File: config.mk
export PLATFORM = asap7
export DESIGN_NAME = microtile_switch
export DESIGN_NICKNAME = d
export VERILOG_FILES = /design/src/rtl/microtile_switch.sv
export SDC_FILE = /design/constraint.sdc
export NUM_CORES = 1
export LEC_CHECK = 0
export BUFFER_PORTS_ARGS = -buffer_cell BUFx3_ASAP7_75t_R
export CAP_MARGIN = 10
export CORE_UTILIZATION = 48
export CORNER = BC
export CTS_CLUSTER_SIZE = 30
export DETAILED_ROUTE_END_ITERATION = 8
export PLACE_DENSITY = 0.81
export SETUP_SLACK_MARGIN = 2.0
export SKIP_LAST_GASP = 1
export SYNTH_ARGS = -nofsm -noshare
export SYNTH_HDL_FRONTEND = slang
export SYNTH_SLANG_ARGS = --single-unit
File: constraint.sdc
# times in ps, capacitances in fF
create_clock -name clk -period 192 [get_ports clk]
set_input_delay 19.2 -clock clk [delete_from_list [all_inputs] [get_ports clk]]
set_output_delay 19.2 -clock clk [all_outputs]
set_load 2 [all_outputs]
File: src/rtl/microtile_switch.sv
// microtile_switch: shares one pad set between N_TILES micro-tiles, only one
// of which is clocked and driving outputs at any time.
//
// Ports:
//   clk, rst_n    - clock, asynchronous active-low reset
//   sel_in        - requested tile index (asynchronous, synchronised here)
//   ui_in         - shared inputs, routed to the active tile only
//   uo_out        - registered output of the active tile
//   tile_ui_in    - per-tile inputs, slice k = [k*IN_W +: IN_W]
//   tile_uo_out   - per-tile outputs, slice k = [k*OUT_W +: OUT_W]
//   tile_clk_en   - per-tile clock enables for external ICGs
//   tile_rst_n    - per-tile registered active-low resets
//   active_sel    - current or incoming tile index
//   busy          - high whenever a tile change (or bring-up) is in progress
module microtile_switch #(
    parameter int N_TILES       = 4,
    parameter int IN_W          = 8,
    parameter int OUT_W         = 8,
    parameter int STABLE_CYCLES = 3,
    parameter int RST_CYCLES    = 4,
    localparam int SEL_W        = $clog2(N_TILES)
) (
    input  logic                     clk,
    input  logic                     rst_n,
    input  logic [SEL_W-1:0]         sel_in,
    input  logic [IN_W-1:0]          ui_in,
    output logic [OUT_W-1:0]         uo_out,
    output logic [N_TILES*IN_W-1:0]  tile_ui_in,
    input  logic [N_TILES*OUT_W-1:0] tile_uo_out,
    output logic [N_TILES-1:0]       tile_clk_en,
    output logic [N_TILES-1:0]       tile_rst_n,
    output logic [SEL_W-1:0]         active_sel,
    output logic                     busy
);

    localparam int SCW = $clog2(STABLE_CYCLES + 1);
    localparam int HCW = $clog2(RST_CYCLES + 1);
    localparam logic [SCW-1:0] STAB_MAX = SCW'(STABLE_CYCLES - 1);
    localparam logic [HCW-1:0] HOLD_MAX = HCW'(RST_CYCLES - 1);
    localparam logic [SEL_W:0] N_LIM    = (SEL_W + 1)'(N_TILES);

    typedef enum logic [1:0] {
        ACTIVE,
        QUIESCE,
        OFF,
        HOLD
    } state_t;

    state_t             state;
    logic [SEL_W-1:0]   sel_m;
    logic [SEL_W-1:0]   sel_s;
    logic [SCW-1:0]     stab_cnt;
    logic [HCW-1:0]     hold_cnt;
    logic [SEL_W-1:0]   target;
    logic [N_TILES-1:0] sel_hit;
    logic [OUT_W-1:0]   cur_uo;
    logic               accept;

    // Two-flop synchroniser followed by a stability counter. The counter
    // clears on the edge where sel_s takes a new value, so reaching
    // STAB_MAX means sel_s has held for STABLE_CYCLES cycles.
    always_ff @(posedge clk or negedge rst_n) begin
        if (!rst_n) begin
            sel_m    <= '0;
            sel_s    <= '0;
            stab_cnt <= '0;
        end else begin
            sel_m <= sel_in;
            sel_s <= sel_m;
            if (sel_m != sel_s)
                stab_cnt <= '0;
            else if (stab_cnt != STAB_MAX)
                stab_cnt <= stab_cnt + SCW'(1);
        end
    end

    assign accept = (state == ACTIVE)
                 && (stab_cnt == STAB_MAX)
                 && (sel_s != active_sel)
                 && ({1'b0, sel_s} < N_LIM);

    always_comb begin
        sel_hit     = '0;
        tile_ui_in  = '0;
        cur_uo      = '0;
        tile_clk_en = '0;
        for (int k = 0; k < N_TILES; k++) begin
            sel_hit[k] = (active_sel == SEL_W'(k));
            if (sel_hit[k]) begin
                cur_uo = tile_uo_out[k*OUT_W +: OUT_W];
                if (state == ACTIVE)
                    tile_ui_in[k*IN_W +: IN_W] = ui_in;
            end
        end
        // Gated by rst_n so enables drop the moment reset asserts and
        // tile 0 is clocked as soon as reset releases.
        if (rst_n && state != OFF)
            tile_clk_en = sel_hit;
    end

    always_ff @(posedge clk or negedge rst_n) begin
        if (!rst_n) begin
            state      <= HOLD;
            hold_cnt   <= '0;
            active_sel <= '0;
            target     <= '0;
            tile_rst_n <= '0;
            busy       <= 1'b1;
            uo_out     <= '0;
        end else begin
            uo_out <= (state == ACTIVE) ? cur_uo : '0;
            unique case (state)
                ACTIVE: begin
                    if (accept) begin
                        state      <= QUIESCE;
                        target     <= sel_s;
                        tile_rst_n <= '0;
                        busy       <= 1'b1;
                    end
                end
                QUIESCE: begin
                    state      <= OFF;
                    active_sel <= target;
                end
                OFF: begin
                    state    <= HOLD;
                    hold_cnt <= '0;
                end
                HOLD: begin
                    if (hold_cnt == HOLD_MAX) begin
                        state      <= ACTIVE;
                        busy       <= 1'b0;
                        tile_rst_n <= sel_hit;
                    end else begin
                        hold_cnt <= hold_cnt + HCW'(1);
                    end
                end
                default: state <= HOLD;
            endcase
        end
    end

endmodule

# [Yosys cells after proc, flatten, opt, wreduce, memory -nomap -nowiden]
# Cells that the tools add are included.
# Widths: inputs -> output; s select.
[word_totals] output_inout_bits=51 ff_bits=28 in_bits=44
[op_classes] eq_ne=15 n_mux=24 n_addsub=2 reduce_logical=12
[op_table] operator="$mux 8" count=10
[op_table] operator="$mux 4" count=3
[op_table] operator="$eq 2x2->1 const B" count=5
[op_table] operator="$ne 2x2->1 const B" count=5
[op_table] operator="$mux 2" count=4
[op_table] operator="$pmux 2 s4" count=1
[op_table] operator="$pmux 4 s2" count=1
[op_table] operator="$pmux 3 s2" count=1
[op_table] operator="$reduce_and 2->1" count=3
[op_table] operator="$reduce_bool 2->1" count=3
[op_table] operator="$eq 2x1->1 const B" count=2
[op_table] operator="$logic_not 2->1" count=2
[op_table] operator="$ne 2x2->1" count=2
[op_table] operator="$add 3x1->3 const B" count=1
[op_table] operator="$eq 3x2->1 const B" count=1
[op_table] operator="$logic_and 1x1->1" count=3
[op_table] operator="$mux 3" count=1
[op_table] operator="$reduce_and 3->1" count=1
[op_table] operator="$add 2x1->2 const B" count=1
[op_table] operator="$mux 1" count=2
[op_table] operator="$pmux 1 s2" count=1

# [Logic depth before layout (Yosys ltp)]
# Gate-level depths: netlist (run 1).
[logic_depth] word_depth=6 ltp_mapped=6 ltp_nobuf=4

# [Worst setup path after synthesis (run 1)]
# Ideal clock, no wire load.
[synth_path] kind="reg-to-output" start="register active_sel[1]" end="output port tile_ui_in[16]" t_arrival_ps=142.2 path_stages_with_launch=5 path_slack_ps=30.6 required_time_ps=172.8 path_buffers=1 cell_sequence="DFFASRHQNx1 INVx2 BUFx3 AND2x2 AND3x1"
[synth_via] elab_chain_cells=2
[synth_rtl] item="start: declaration" line_no="32" source="output logic [SEL_W-1:0] active_sel,"
[synth_rtl] item="start signal: assignment" line_no="123" source="active_sel <= target;"
[synth_rtl] item="$eq 2x2->1" line_no="88" source="sel_hit[k] = (active_sel == SEL_W'(k));"
[synth_rtl] item="$mux 8" line_no="89" source="if (sel_hit[k]) begin"
[synth_rtl] item="end: declaration" line_no="28" source="output logic [N_TILES*IN_W-1:0] tile_ui_in,"
# Every way passes these cells.

# [Worst setup path after layout (run 1)]
[layout_path] start="register active_sel[0]" end="register tile_rst_n[0]"
[layout_via] elab_chain_cells=4 word_cells_on_any_way=7 cone_classes="eq/ne (2); mux (2); reduce/logical (3)"
[layout_rtl] item="$ne 2x2->1" line_no="79" source="&& (sel_s != active_sel)"
[layout_rtl] item="$logic_and 1x1->1" line_no="79"
[layout_rtl] item="$ne 2x2->1 (no source line)"
[layout_rtl] item="$reduce_and 3->1 (no source line)"
[layout_rtl] item="end signal: assignment" line_no="133" source="tile_rst_n <= sel_hit;"
[layout_rtl] item="end: declaration" line_no="31" source="output logic [N_TILES-1:0] tile_rst_n,"
# Several ways; a longest one is shown, not always the timed one. The select of a mux whose other input is x is not followed.
# A chain may end at the register's enable or synchronous reset.

==> parameters.txt, run 1 <==
Parameter                              Value

Pwr
  Static Leakage    0.0242 uW
  Total power divided by cell area    30800 nW/um^2
  Maximum resistive drop on vdd    8.01 mV
  Net switching power    506 uW
  Switching fraction of total power    42.1%
  Part of the power in combinational logic    67.7%
  Power share of the sequential group    24.5%
  Clock share of power    7.8%
  Final total power    1200 uW
  Design internal power    696 uW

Critical path
  Startpoint-to-endpoint class of the critical path    flip-flop to flip-flop
  Crit path cell chain    BUFx6f -> BUFx3 -> BUFx3 -> XNOR2x2 -> NAND2x2 -> NAND2x2 -> AO32x1
  Crit path launch type    flip-flop
  Number of buffers and inverters on the critical path    3
  Maximum fanout count along the critical path    8
  Endpoint kind of the worst setup timing path    flip-flop
  Arr. time, crit path    214 ps
  Critical Path RT    219 ps
  Critical-path top delay cell    DFFASRHQNx1
  Kind of cell with the highest combined delay on the critical path    buffers and inverters
  Peak per-stage delay on the critical path    48 ps

Layout
  Most used cells in the layout excluding fill and tap cells    114 x BUFx3, 37 x AND3x1, 28 x DFFASRHQNx1, 28 x TIEHIx1, 18 x INVx1
  Most common cell after layout, fill and taps aside    BUFx3
  # fillers    262
  Area growth from synthesis to layout    56.2%
  Layout net count    378
  Share of cells above drive strength 1    55.0%
  Antenna diode count    0
  Non-filler instance count after layout    385

STA
  Total count of max-transition violations in the final report    0
  Max_slew headroom    78.0%
  Peak Freq    5.34 GHz
  Worst path setup slack after routing    4.58 ps
  Worst hold slack after final layout    2.34 ps
  Number of hold violations in the final report    0
  Final count of negative-setup-slack endpoints    0
  Skew final    3.88 ps
  Unrepaired setup endpoints after global routing    true
  Minimum period implied by the final worst setup slack    187 ps
  Share of the clock period used by the worst path    97.6%
  Slew at the pin with the worst max-slew slack    70.4 ps

Synthesis
  Avg Synthesized Cell Area    0.136 sq um
  Distinct cells, synth    27
  Register area share after synthesis    42.5%
  Total standard cell area after synthesis    24.9 sq um
  Number of warning messages in the yosys log    1
  Main area contributors after synthesis    DFFASRHQNx1 43%, AND3x1 13%, AND2x2 5.3%
  Area share of the largest cell type after synthesis    42.5%
  Cell taking the most area after synthesis    DFFASRHQNx1
  Synthesized instance count    184
  Number of synthesized register bits    28

Status
  Result of the run    finished, final reports clean

Route
  Average vias per placed instance    6.12
  Residual DRC    0
  Vias post-DR    2358
  Initial drt markers    28
  Antenna-violating nets left    0
  Total wire length after detailed routing    680 um
  Post-detailed-route wirelength per cell    1.77 um
  Total iterations of the first detailed-routing run    4

Floorplan
  Placeable core region    50.4 sq um
  Boundary pin count    95
  Effective utilization at floorplan    49.5%
  Die Y    9.21 um
  Die Outline Area    84.8 sq um
  Number of core rows    26
  Die Width    9.21 um

Global routing
  Remaining Overflow, GRT    0
  Global routing usage summed across all routing layers    9.55%
  Wire length of the first global-routing pass    1040 um
  Number of global-route vias before repair    2247
  Pin count of the biggest net entering global routing    29

Clock tree
  Worst-path clk slew    35 ps
  Clock Sinks    28
  Worst-Skew Late Latency    39 ps
  Maximum count of clock buffers along a single path    2
  Count of H-tree levels built during CTS    1
  Clk root buf    BUFx2
  Number of buffers created by CTS    3
  CTS tree    built

Place
  Detailed-placement wirelength estimate    492 um
  Port Buffer Count    94
  Post-place setup slack    22.9 ps
  Cell count after placement    354
  Last weighted congestion value of the routability-driven placer    0.537

Flow run
  Max Cap Violations    0

Worst hold path
  Worst Hold Class    input pin to asynchronous set/reset pin
## timing repair
action | in CTS | in global routing
hold endpoints to repair | 27 | 0
endpoints found under the setup margin | 36 | 36
setup buffers | 8 | 9
hold buffers | 7 | 0
pin swaps | 1 | 6
resized for setup | 5 | 6
cloned | 1 | 2
## state kept, by name, indices dropped and copies added (netlist names)
| register | count |
|---|---|
| tile_rst_n | 4 |
| active_sel | 2 |
| sel_s | 2 |
| state | 2 |
| uo_out | 8 |
| target | 2 |
| sel_m | 2 |
| hold_cnt | 3 |
| stab_cnt | 2 |
| busy | 1 |
## worst paths after layout
path / startpoint / slack, ps / to / cells past startpoint
worst max register to register: active_sel[0] / 5 / tile_rst_n[0] / 7
worst min-delay path: rst_n / 2 / tile_rst_n[3] / 3
worst max-delay path: active_sel[0] / 5 / tile_rst_n[0] / 7
worst min register to register: sel_m[1] / 37 / sel_s[1] / 1
min in group clk: tile_uo_out[22] / 8 / uo_out[6] / 3
max in group asynchronous: rst_n / 153 / state[0] / 3
## metal layers
metal,global-route usage (%),vias to the layer above,wire length (um)
M7,0,-,0
M6,0,0,0
M5,5.91,0,61
M4,3.57,63,67
M3,18.6,178,335
M2,18.9,1220,216
M1,-,897,-
## kinds of logic after synthesis
group	count (synthesis)	synth area share [%]
compound gates	40	17.1
xor+xnor	5	3.21
buf+inv	32	7.71
flops	28	42.5
other cells	1	0.175
simple gates	78	29.3
## power by group through the flow
stage                     clock network (uW)  registers (uW)  logic (uW)
after floorplan                            0             304         498
after global placement                     0             322         627
after detailed placement                   0             324         631
after CTS                               93.6             300         725
after global routing                     102             298         846
final                                   93.4             295         814
## worst min-delay path: cells and delay by family
kind | cells | cell delay [ps]
buffers and inverters | 3 | 51
## through the flow
| step | instance area, sq um | TNS [ps] | util [%] |
|---|---|---|---|
| 3_3_place_gp | 35.6 | 0 | 70.7 |
| 4_1_cts | 37.7 | -1.93 | 74.8 |
| 6_report | 39.0 | 0 | 77.3 |
| 3_5_place_dp | 35.6 | 0 | 70.7 |
| 5_1_grt | 39.0 | -26.4 | 77.3 |
| 2_1_floorplan | 26.1 | 0 | - |
## Yosys cell counts
cell type,instances
AND4x1,1
BUFx3,2
XNOR2x2,4
AND3x1,37
XOR2x2,1
AND3x4,2
TIEHIx1,1
NOR2x2,1
NAND2x2,2
OAI21x1,3
AO21x1,10
AOI21x1,4
AOI22x1,1
NOR2x1,8
OA211x2,8
OR3x1,8
NAND2x1,1
BUFx2,7
OA21x2,10
INVx2,2
AO32x1,4
INVx1,19
OR2x2,2
AND2x4,1
DFFASRHQNx1,28
AND2x2,15
BUFx6f,2
## area by class of cell
cell class | instances | area [sq um] | area share (%)
clock buffers | 3 | 0.219 | 0.561
repair buffers | 126 | 11.3 | 29.1
flip-flops and latches | 28 | 10.6 | 27.2
inverters | 21 | 0.991 | 2.54
tie cells | 28 | 1.22 | 3.14
well taps | 52 | 1.52 | 3.89
multi-input cells | 126 | 13.0 | 33.4
clock inverters | 1 | 0.0729 | 0.187
No activity file was read; power rests on OpenSTA's default activity.
==> inputs of run 2 (changes only) <==
--- a/config.mk
+++ b/config.mk
@@ -5,13 +5,14 @@
 export SDC_FILE = /design/constraint.sdc
 export NUM_CORES = 1
 export LEC_CHECK = 0
+export ABC_AREA = 1
 export BUFFER_PORTS_ARGS = -buffer_cell BUFx3_ASAP7_75t_R
 export CAP_MARGIN = 10
-export CORE_UTILIZATION = 48
+export CORE_UTILIZATION = 44
 export CORNER = BC
-export CTS_CLUSTER_SIZE = 30
+export CTS_CLUSTER_SIZE = 40
 export DETAILED_ROUTE_END_ITERATION = 8
-export PLACE_DENSITY = 0.81
+export PLACE_DENSITY = 0.77
 export SETUP_SLACK_MARGIN = 2.0
 export SKIP_LAST_GASP = 1
 export SYNTH_ARGS = -nofsm -noshare
==> constraint.sdc (replaced) <==
# times in ps, capacitances in fF
create_clock -name clk -period 160 [get_ports clk]
set_input_delay 16 -clock clk [delete_from_list [all_inputs] [get_ports clk]]
set_output_delay 16 -clock clk [all_outputs]
set_load 2 [all_outputs]
==> parameters.txt, run 2 <==
Parameter                              Value

Critical path
  Arr. time, crit path    177 ps (was 214 ps)
  Critical-path top delay cell    DFFASRHQNx1 (unchanged)
  Maximum fanout count along the critical path    16 (was 8)
  Peak per-stage delay on the critical path    51 ps (was 48 ps)
  Crit path cell chain    NAND2x1 -> INVx2 -> BUFx4f -> AND3x1 -> BUFx3 (was BUFx6f -> BUFx3 -> BUFx3 -> XNOR2x2 -> NAND2x2 -> NAND2x2 -> AO32x1)
  Endpoint kind of the worst setup timing path    output port (was flip-flop)
  Crit path launch type    flip-flop (unchanged)
  Critical Path RT    144 ps (was 219 ps)
  Startpoint-to-endpoint class of the critical path    flip-flop to output port (was flip-flop to flip-flop)

Pwr
  Final total power    1640 uW (was 1200 uW)
  Part of the power in combinational logic    72.9% (was 67.7%)
  Design internal power    937 uW (was 696 uW)
  Static Leakage    0.0307 uW (was 0.0242 uW)
  Net switching power    700 uW (was 506 uW)
  Total power divided by cell area    35500 nW/um^2 (was 30800 nW/um^2)
  Clock share of power    7.1% (was 7.8%)
  Maximum resistive drop on vdd    9.47 mV (was 8.01 mV)
  Power share of the sequential group    20.0% (was 24.5%)
  Switching fraction of total power    42.8% (was 42.1%)

STA
  Worst path setup slack after routing    -32.8 ps (was 4.58 ps)
  Number of hold violations in the final report    0 (unchanged)
  Final count of negative-setup-slack endpoints    55 (was 0)
  Total count of max-transition violations in the final report    0 (unchanged)
  Slew at the pin with the worst max-slew slack    52.2 ps (was 70.4 ps)
  Unrepaired setup endpoints after global routing    true (unchanged)
  Worst hold slack after final layout    0.247 ps (was 2.34 ps)
  Minimum period implied by the final worst setup slack    193 ps
  Peak Freq    5.19 GHz
  Skew final    4.26 ps (was 3.88 ps)
  Max_slew headroom    83.7% (was 78.0%)
  Share of the clock period used by the worst path    121%

Synthesis
  Main area contributors after synthesis    DFFASRHQNx1 40%, AND3x1 12%, NAND2x1 6.3% (was DFFASRHQNx1 43%, AND3x1 13%, AND2x2 5.3%)
  Most instantiated library cell after synthesis    AND3x1 (unchanged)
  Number of synthesized register bits    28 (unchanged)
  Synth top cells by count    37 x AND3x1, 29 x INVx1, 28 x DFFASRHQNx1, 19 x NAND2x1, 15 x OA21x2 (was 37 x AND3x1, 28 x DFFASRHQNx1, 19 x INVx1, 15 x AND2x2)
  Distinct cells, synth    23 (was 27)
  Avg Synthesized Cell Area    0.132 sq um (was 0.136 sq um)
  Register area share after synthesis    40.0% (was 42.5%)
  Flip-flop cell with the highest count after synthesis    DFFASRHQNx1 (unchanged)
  Cell taking the most area after synthesis    DFFASRHQNx1 (unchanged)
  Number of warning messages in the yosys log    1 (unchanged)
  Area share of the largest cell type after synthesis    40.0% (was 42.5%)
  Total standard cell area after synthesis    26.5 sq um (was 24.9 sq um)
  Synthesized instance count    201 (was 184)
  Async S/R FF share, synth    100% (unchanged)

Floorplan
  Effective utilization at floorplan    45.5% (was 49.5%)
  Die Outline Area    95.4 sq um (was 84.8 sq um)
  Die Width    9.77 um (was 9.21 um)
  Die Y    9.77 um (was 9.21 um)
  Boundary pin count    95 (unchanged)
  Placeable core region    58.4 sq um (was 50.4 sq um)
  Number of core rows    28 (was 26)

Global routing
  Wire length of the first global-routing pass    1180 um (was 1040 um)
  Number of global-route vias before repair    2497 (was 2247)
  Remaining Overflow, GRT    0 (unchanged)
  Global routing usage summed across all routing layers    9.62% (was 9.55%)
  Pin count of the biggest net entering global routing    24 (was 29)

Clock tree
  Count of H-tree levels built during CTS    1 (unchanged)
  Clk root buf    BUFx2 (unchanged)
  Worst-Skew Late Latency    40 ps (was 39 ps)
  Maximum count of clock buffers along a single path    2 (unchanged)
  Number of buffers created by CTS    3 (unchanged)
  Worst-path clk slew    38 ps (was 35 ps)
  CTS tree    built (unchanged)
  Clock Sinks    28 (unchanged)

Route
  Post-detailed-route wirelength per cell    1.71 um (was 1.77 um)
  Total wire length after detailed routing    800 um (was 680 um)
  Total iterations of the first detailed-routing run    2 (was 4)
  Vias post-DR    2691 (was 2358)
  Average vias per placed instance    5.74 (was 6.12)
  Residual DRC    0 (unchanged)
  Antenna-violating nets left    0 (unchanged)
  Initial drt markers    26 (was 28)

Worst hold path
  Worst Hold Class    input pin to flip-flop (was input pin to asynchronous set/reset pin)

Place
  Detailed-placement wirelength estimate    529 um (was 492 um)
  Dpl cell area    38.6 sq um (was 35.6 sq um)
  Cell count after placement    386 (was 354)
  Last weighted congestion value of the routability-driven placer    0.513 (was 0.537)
  Port Buffer Count    94 (unchanged)

Layout
  Area growth from synthesis to layout    74.0% (was 56.2%)
  Flip-flop count of the largest register, all copies and words added    8 (unchanged)
  Most common cell after layout, fill and taps aside    BUFx3 (unchanged)
  Antenna diode count    0 (unchanged)
  Top reg by flops    uo_out (unchanged)
  Most used cells in the layout excluding fill and tap cells    124 x BUFx3, 53 x BUFx2, 37 x AND3x1 (was 114 x BUFx3, 37 x AND3x1, 28 x DFFASRHQNx1, 28 x TIEHIx1, 18 x INVx1)
  Layout net count    458 (was 378)
  Final instance area    46.2 sq um (was 39.0 sq um)
  Share of cells above drive strength 1    57.9% (was 55.0%)
  Non-filler instance count after layout    469 (was 385)
  Biggest registers after layout    uo_out: 8 flops, tile_rst_n: 4 flops, hold_cnt: 3 flops (unchanged)

Flow run
  Max Cap Violations    0 (unchanged)

Status
  Violations in the final reports    negative setup slack
  Result of the run    complete, but fails checks (was finished, final reports clean)
==> run 2: changes by cell type after synthesis, sizes merged, moves of 3 or more <==
cell,change
NAND2,+16
INV,+10
AND2,-9
OAI21,+8
OR3,-8
OA211,-7
NOR2,+6
NAND3,+5
OA21,+5
AO32,-4
AOI221,+4
XNOR2,-4
AO21,-3
XOR2,+3
==> run 2: repair_timing <==
action                     4_1_cts  5_1_grt
setup buffers                   17       12
hold endpoints to repair        36        3
resized for setup               18       16
cloned                           2        1
hold buffers                    47        3
setup endpoints to repair       46       57
pin swaps                       15       11
==> run 2: worst paths after layout <==
kind | from | to | slack, ps | depth (start not counted)
worst max register to register | active_sel[0] | tile_rst_n[3] | -23 | 8
worst max-delay path | state[1] | tile_ui_in[26] | -33 | 5
worst min-delay path | tile_uo_out[22] | uo_out[6] | 0.2 | 3
min in group asynchronous | rst_n | hold_cnt[2] | 3 | 4
worst min register to register | sel_m[0] | sel_s[0] | 38 | 1
max in group asynchronous | rst_n | state[0] | 116 | 4
==> run 2: area by class of cell <==
type / instances / area (sq um)
clock buffer: 3 / 0.219
clock inverter: 1 / 0.0729
fill: 271 / 12.2
inverter: 31 / 1.50
multi-input combinational: 129 / 13.7
sequential: 28 / 10.6
tap: 56 / 1.63
tie: 28 / 1.22
timing repair buffer: 193 / 17.1
==> run 2: kinds of logic (layout without fill, tap and decap cells) <==
group	Yosys count	after routing	synth area share (%)
other cells	1	28	0.165
xor+xnor	4	4	2.42
simple gates	83	83	29.7
flops	28	28	40.0
compound gates	42	42	18.2
buf+inv	43	228	9.56
==> run 2: per-stage QoR <==
stage / util [%] / worst slack, ps / setup TNS, ps
floorplan: - / 8.88 / 0
global placement: 66.1 / 3.89 / 0
detailed placement: 66.1 / 1.93 / 0
CTS: 76.1 / -29.6 / -1067
global route: 79.1 / -39.0 / -1501
finish: 79.1 / -32.8 / -1157
==> run 2: power groups by stage <==
stage	clock (uW)	sequential, uW	combinational [uW]
2_1_floorplan	0	333	659
3_3_place_gp	0	339	899
3_5_place_dp	0	340	906
4_1_cts	116	327	1070
5_1_grt	124	331	1230
6_report	117	327	1190
==> run 2: critical path: cells and delay by family (launching register included) <==
| kind | cells | cell delay [ps] |
|---|---|---|
| buffers and inverters | 3 | 49 |
| flip-flops | 1 | 51 |
| AND/OR/NAND/NOR | 2 | 34 |
==> run 2: per-layer routing <==
metal  wire (um)  up-vias  share of wire [%]  track usage [%]
M7             0        -                  0                0
M6             0        0                  0                0
M5            57        0                7.1             3.69
M4            72       67                9.0             2.19
M3           409      201                 51             20.9
M2           261     1377                 33             19.7
M1             -     1046                  -                -
==> inputs of run 3 (changes only) <==
--- a/config.mk
+++ b/config.mk
@@ -8,9 +8,10 @@
 export ABC_AREA = 1
 export BUFFER_PORTS_ARGS = -buffer_cell BUFx3_ASAP7_75t_R
 export CAP_MARGIN = 10
+export CORE_ASPECT_RATIO = 2
 export CORE_UTILIZATION = 44
 export CORNER = BC
-export CTS_CLUSTER_SIZE = 40
+export CTS_CLUSTER_SIZE = 28
 export DETAILED_ROUTE_END_ITERATION = 8
 export PLACE_DENSITY = 0.77
 export SETUP_SLACK_MARGIN = 2.0
==> parameters.txt, run 3 (synthesis gave the netlist of run 2 again) <==
Parameter                              Value

Status
  Result of the run    complete, but fails checks (unchanged)
  Violations in the final reports    negative setup slack (unchanged)

Route
  Wire length the detailed router placed on M2    215 um (was 261 um)
  Total iterations of the first detailed-routing run    4 (was 2)
  Total wire length after detailed routing    818 um (was 800 um)
  Average vias per placed instance    5.48 (was 5.74)
  Total length of routed M3 wires    450 um (was 409 um)
  Post-detailed-route wirelength per cell    1.68 um (was 1.71 um)
  Routed length on M4    104 um (was 72 um)
  Initial drt markers    20 (was 26)
  Antenna-violating nets left    0 (unchanged)
  Residual DRC    0 (unchanged)
  Vias post-DR    2676 (was 2691)

Pwr
  Maximum resistive drop on vdd    18.8 mV (was 9.47 mV)
  Total power divided by cell area    34200 nW/um^2 (was 35500 nW/um^2)
  Static Leakage    0.0297 uW (was 0.0307 uW)

Floorplan
  Effective utilization at floorplan    45.1% (was 45.5%)
  Boundary pin count    95 (unchanged)
  Placeable core region    58.9 sq um (was 58.4 sq um)
  Number of core rows    40 (was 28)
  Die Width    7.49 um (was 9.77 um)
  Die Y    13.0 um (was 9.77 um)
  Die Outline Area    97.2 sq um (was 95.4 sq um)

Global routing
  Wire length of the first global-routing pass    1280 um (was 1180 um)
  Global routing usage summed across all routing layers    10.4% (was 9.62%)
  Pin count of the biggest net entering global routing    24 (unchanged)
  Number of global-route vias before repair    2736 (was 2497)
  Remaining Overflow, GRT    0 (unchanged)

Clock tree
  Count of H-tree levels built during CTS    1 (unchanged)
  Worst-path clk slew    24 ps (was 38 ps)
  Number of buffers created by CTS    3 (unchanged)
  CTS tree    built (unchanged)
  Clock Sinks    28 (unchanged)
  Maximum count of clock buffers along a single path    2 (unchanged)
  Clk root buf    BUFx4 (was BUFx2)
  Worst-Skew Late Latency    43 ps (was 40 ps)

Place
  Port Buffer Count    94 (unchanged)
  Cell count after placement    412 (was 386)
  Detailed-placement wirelength estimate    589 um (was 529 um)
  Last weighted congestion value of the routability-driven placer    0.609 (was 0.513)
  Post-place setup slack    2.59 ps (was 1.93 ps)

Flow run
  Max Cap Violations    0 (unchanged)

Layout
  Area growth from synthesis to layout    73.6% (was 74.0%)
  Top reg by flops    uo_out (unchanged)
  Share of cells above drive strength 1    56.1% (was 57.9%)
  Antenna diode count    0 (unchanged)
  Layout net count    453 (was 458)
  Biggest registers after layout    uo_out: 8 flops, tile_rst_n: 4 flops, hold_cnt: 3 flops (unchanged)
  Flip-flop count of the largest register, all copies and words added    8 (unchanged)
  Most used cells in the layout excluding fill and tap cells    119 x BUFx3, 53 x BUFx2, 37 x AND3x1 (was 124 x BUFx3, 53 x BUFx2, 37 x AND3x1)
  Most common cell after layout, fill and taps aside    BUFx3 (unchanged)
  Non-filler instance count after layout    488 (was 469)

STA
  Peak Freq    5.06 GHz (was 5.19 GHz)
  Number of hold violations in the final report    0 (unchanged)
  Minimum period implied by the final worst setup slack    198 ps (was 193 ps)
  Skew final    3.62 ps (was 4.26 ps)
  Total count of max-transition violations in the final report    0 (unchanged)
  Unrepaired setup endpoints after global routing    true (unchanged)
  Total negative setup slack    -1327 ps (was -1157 ps)
  Worst path setup slack after routing    -37.5 ps (was -32.8 ps)
  Share of the clock period used by the worst path    123% (was 121%)
  Slew at the pin with the worst max-slew slack    51.0 ps (was 52.2 ps)
  Worst hold slack after final layout    4.76 ps (was 0.247 ps)
  Final count of negative-setup-slack endpoints    50 (was 55)
  Max_slew headroom    84.1% (was 83.7%)

Critical path
  Worst r2r path cells    8 (unchanged)
  Maximum fanout count along the critical path    9 (was 16)
  Worst flop-to-flop path startpoint    active_sel[0] (unchanged)
  Startpoint-to-endpoint class of the critical path    flip-flop to output port (unchanged)
  Critical Path RT    144 ps (about the same)
  Arr. time, crit path    182 ps (was 177 ps)
  Critical path launch point    active_sel[1] (was state[1])
  Endpoint kind of the worst setup timing path    output port (unchanged)
  Crit path launch type    flip-flop (unchanged)

Worst hold path
  Worst Hold Class    input pin to asynchronous set/reset pin (was input pin to flip-flop)
==> run 3: cell count changes in the layout (fill, tap and decap cells not counted) <==
cell,change
BUFx3,-5
BUFx4,+3
BUFx4f,-2
BUFx6f,-1
INVx2,+1
INVx3,-2
INVx4,+1
NAND2x1,+4
NAND2x2,-4
NOR2x1,+1
NOR2x2,-1
==> run 3: final cells by class <==
class | instances | area, sq um
repair buffers | 188 | 16.5
multi-input cells | 129 | 13.5
fillers | 252 | 12.8
flip-flops and latches | 28 | 10.6
well taps | 80 | 2.33
inverters | 31 | 1.50
tie cells | 28 | 1.22
clock buffers | 3 | 0.306
clock inverters | 1 | 0.0729
==> run 3: timing repair <==
item                                    in CTS  in global routing
endpoints found under the setup margin      43                 56
setup buffers                               19                  5
gates resized for setup                     14                 11
endpoints found under the hold margin       37                  3
pin swaps                                   11                  5
hold buffers                                50                  3
==> run 3: metrics by stage <==
step / utilization [%] / power, uW / cell area, sq um
2_1_floorplan: - / 992 / 27.7
3_3_place_gp: 67.1 / 1250 / 39.5
3_5_place_dp: 67.1 / 1260 / 39.5
4_1_cts: 77.3 / 1530 / 45.5
5_1_grt: 78.2 / 1620 / 46.1
6_report: 78.2 / 1580 / 46.1
==> run 3: worst paths after layout <==
| path | to | slack, ps |
|---|---|---|
| max | tile_ui_in[29] | -38 |
| min | uo_out[2] | 5 |
| max reg2reg | tile_rst_n[0] | -23 |
| min reg2reg | busy | 38 |
| max in group asynchronous | busy | 117 |
| min in group clk | sel_m[1] | 6 |
==> run 3: worst max-delay path, cell delays in order (launching register included) <==
cell and delay (ps):
DFFASRHQNx1 53, BUFx6f 21, NOR2x2 11, BUFx6f 16, AND3x1 19, BUFx3 14
==> run 3: per-layer routing <==
| layer | part of all wire, % | vias up | track usage, % |
|---|---|---|---|
| M5 | 5.5 | 2 | 5.09 |
| M1 | - | 1036 | - |
| M3 | 55 | 208 | 24.6 |
| M4 | 13 | 53 | 5.13 |
| M6 | 0 | 2 | 0 |
| M2 | 26 | 1375 | 15.5 |
| M7 | 0.24 | - | 0 |
==> run 3: power breakdown <==
group          switching [uW]  leakage, uW  internal, uW  total (uW)
clock                    82.8     0.000277          49.0         132
sequential               40.4      0.00300           288         329
combinational             554       0.0265           561        1110
total                     677       0.0297           898        1580
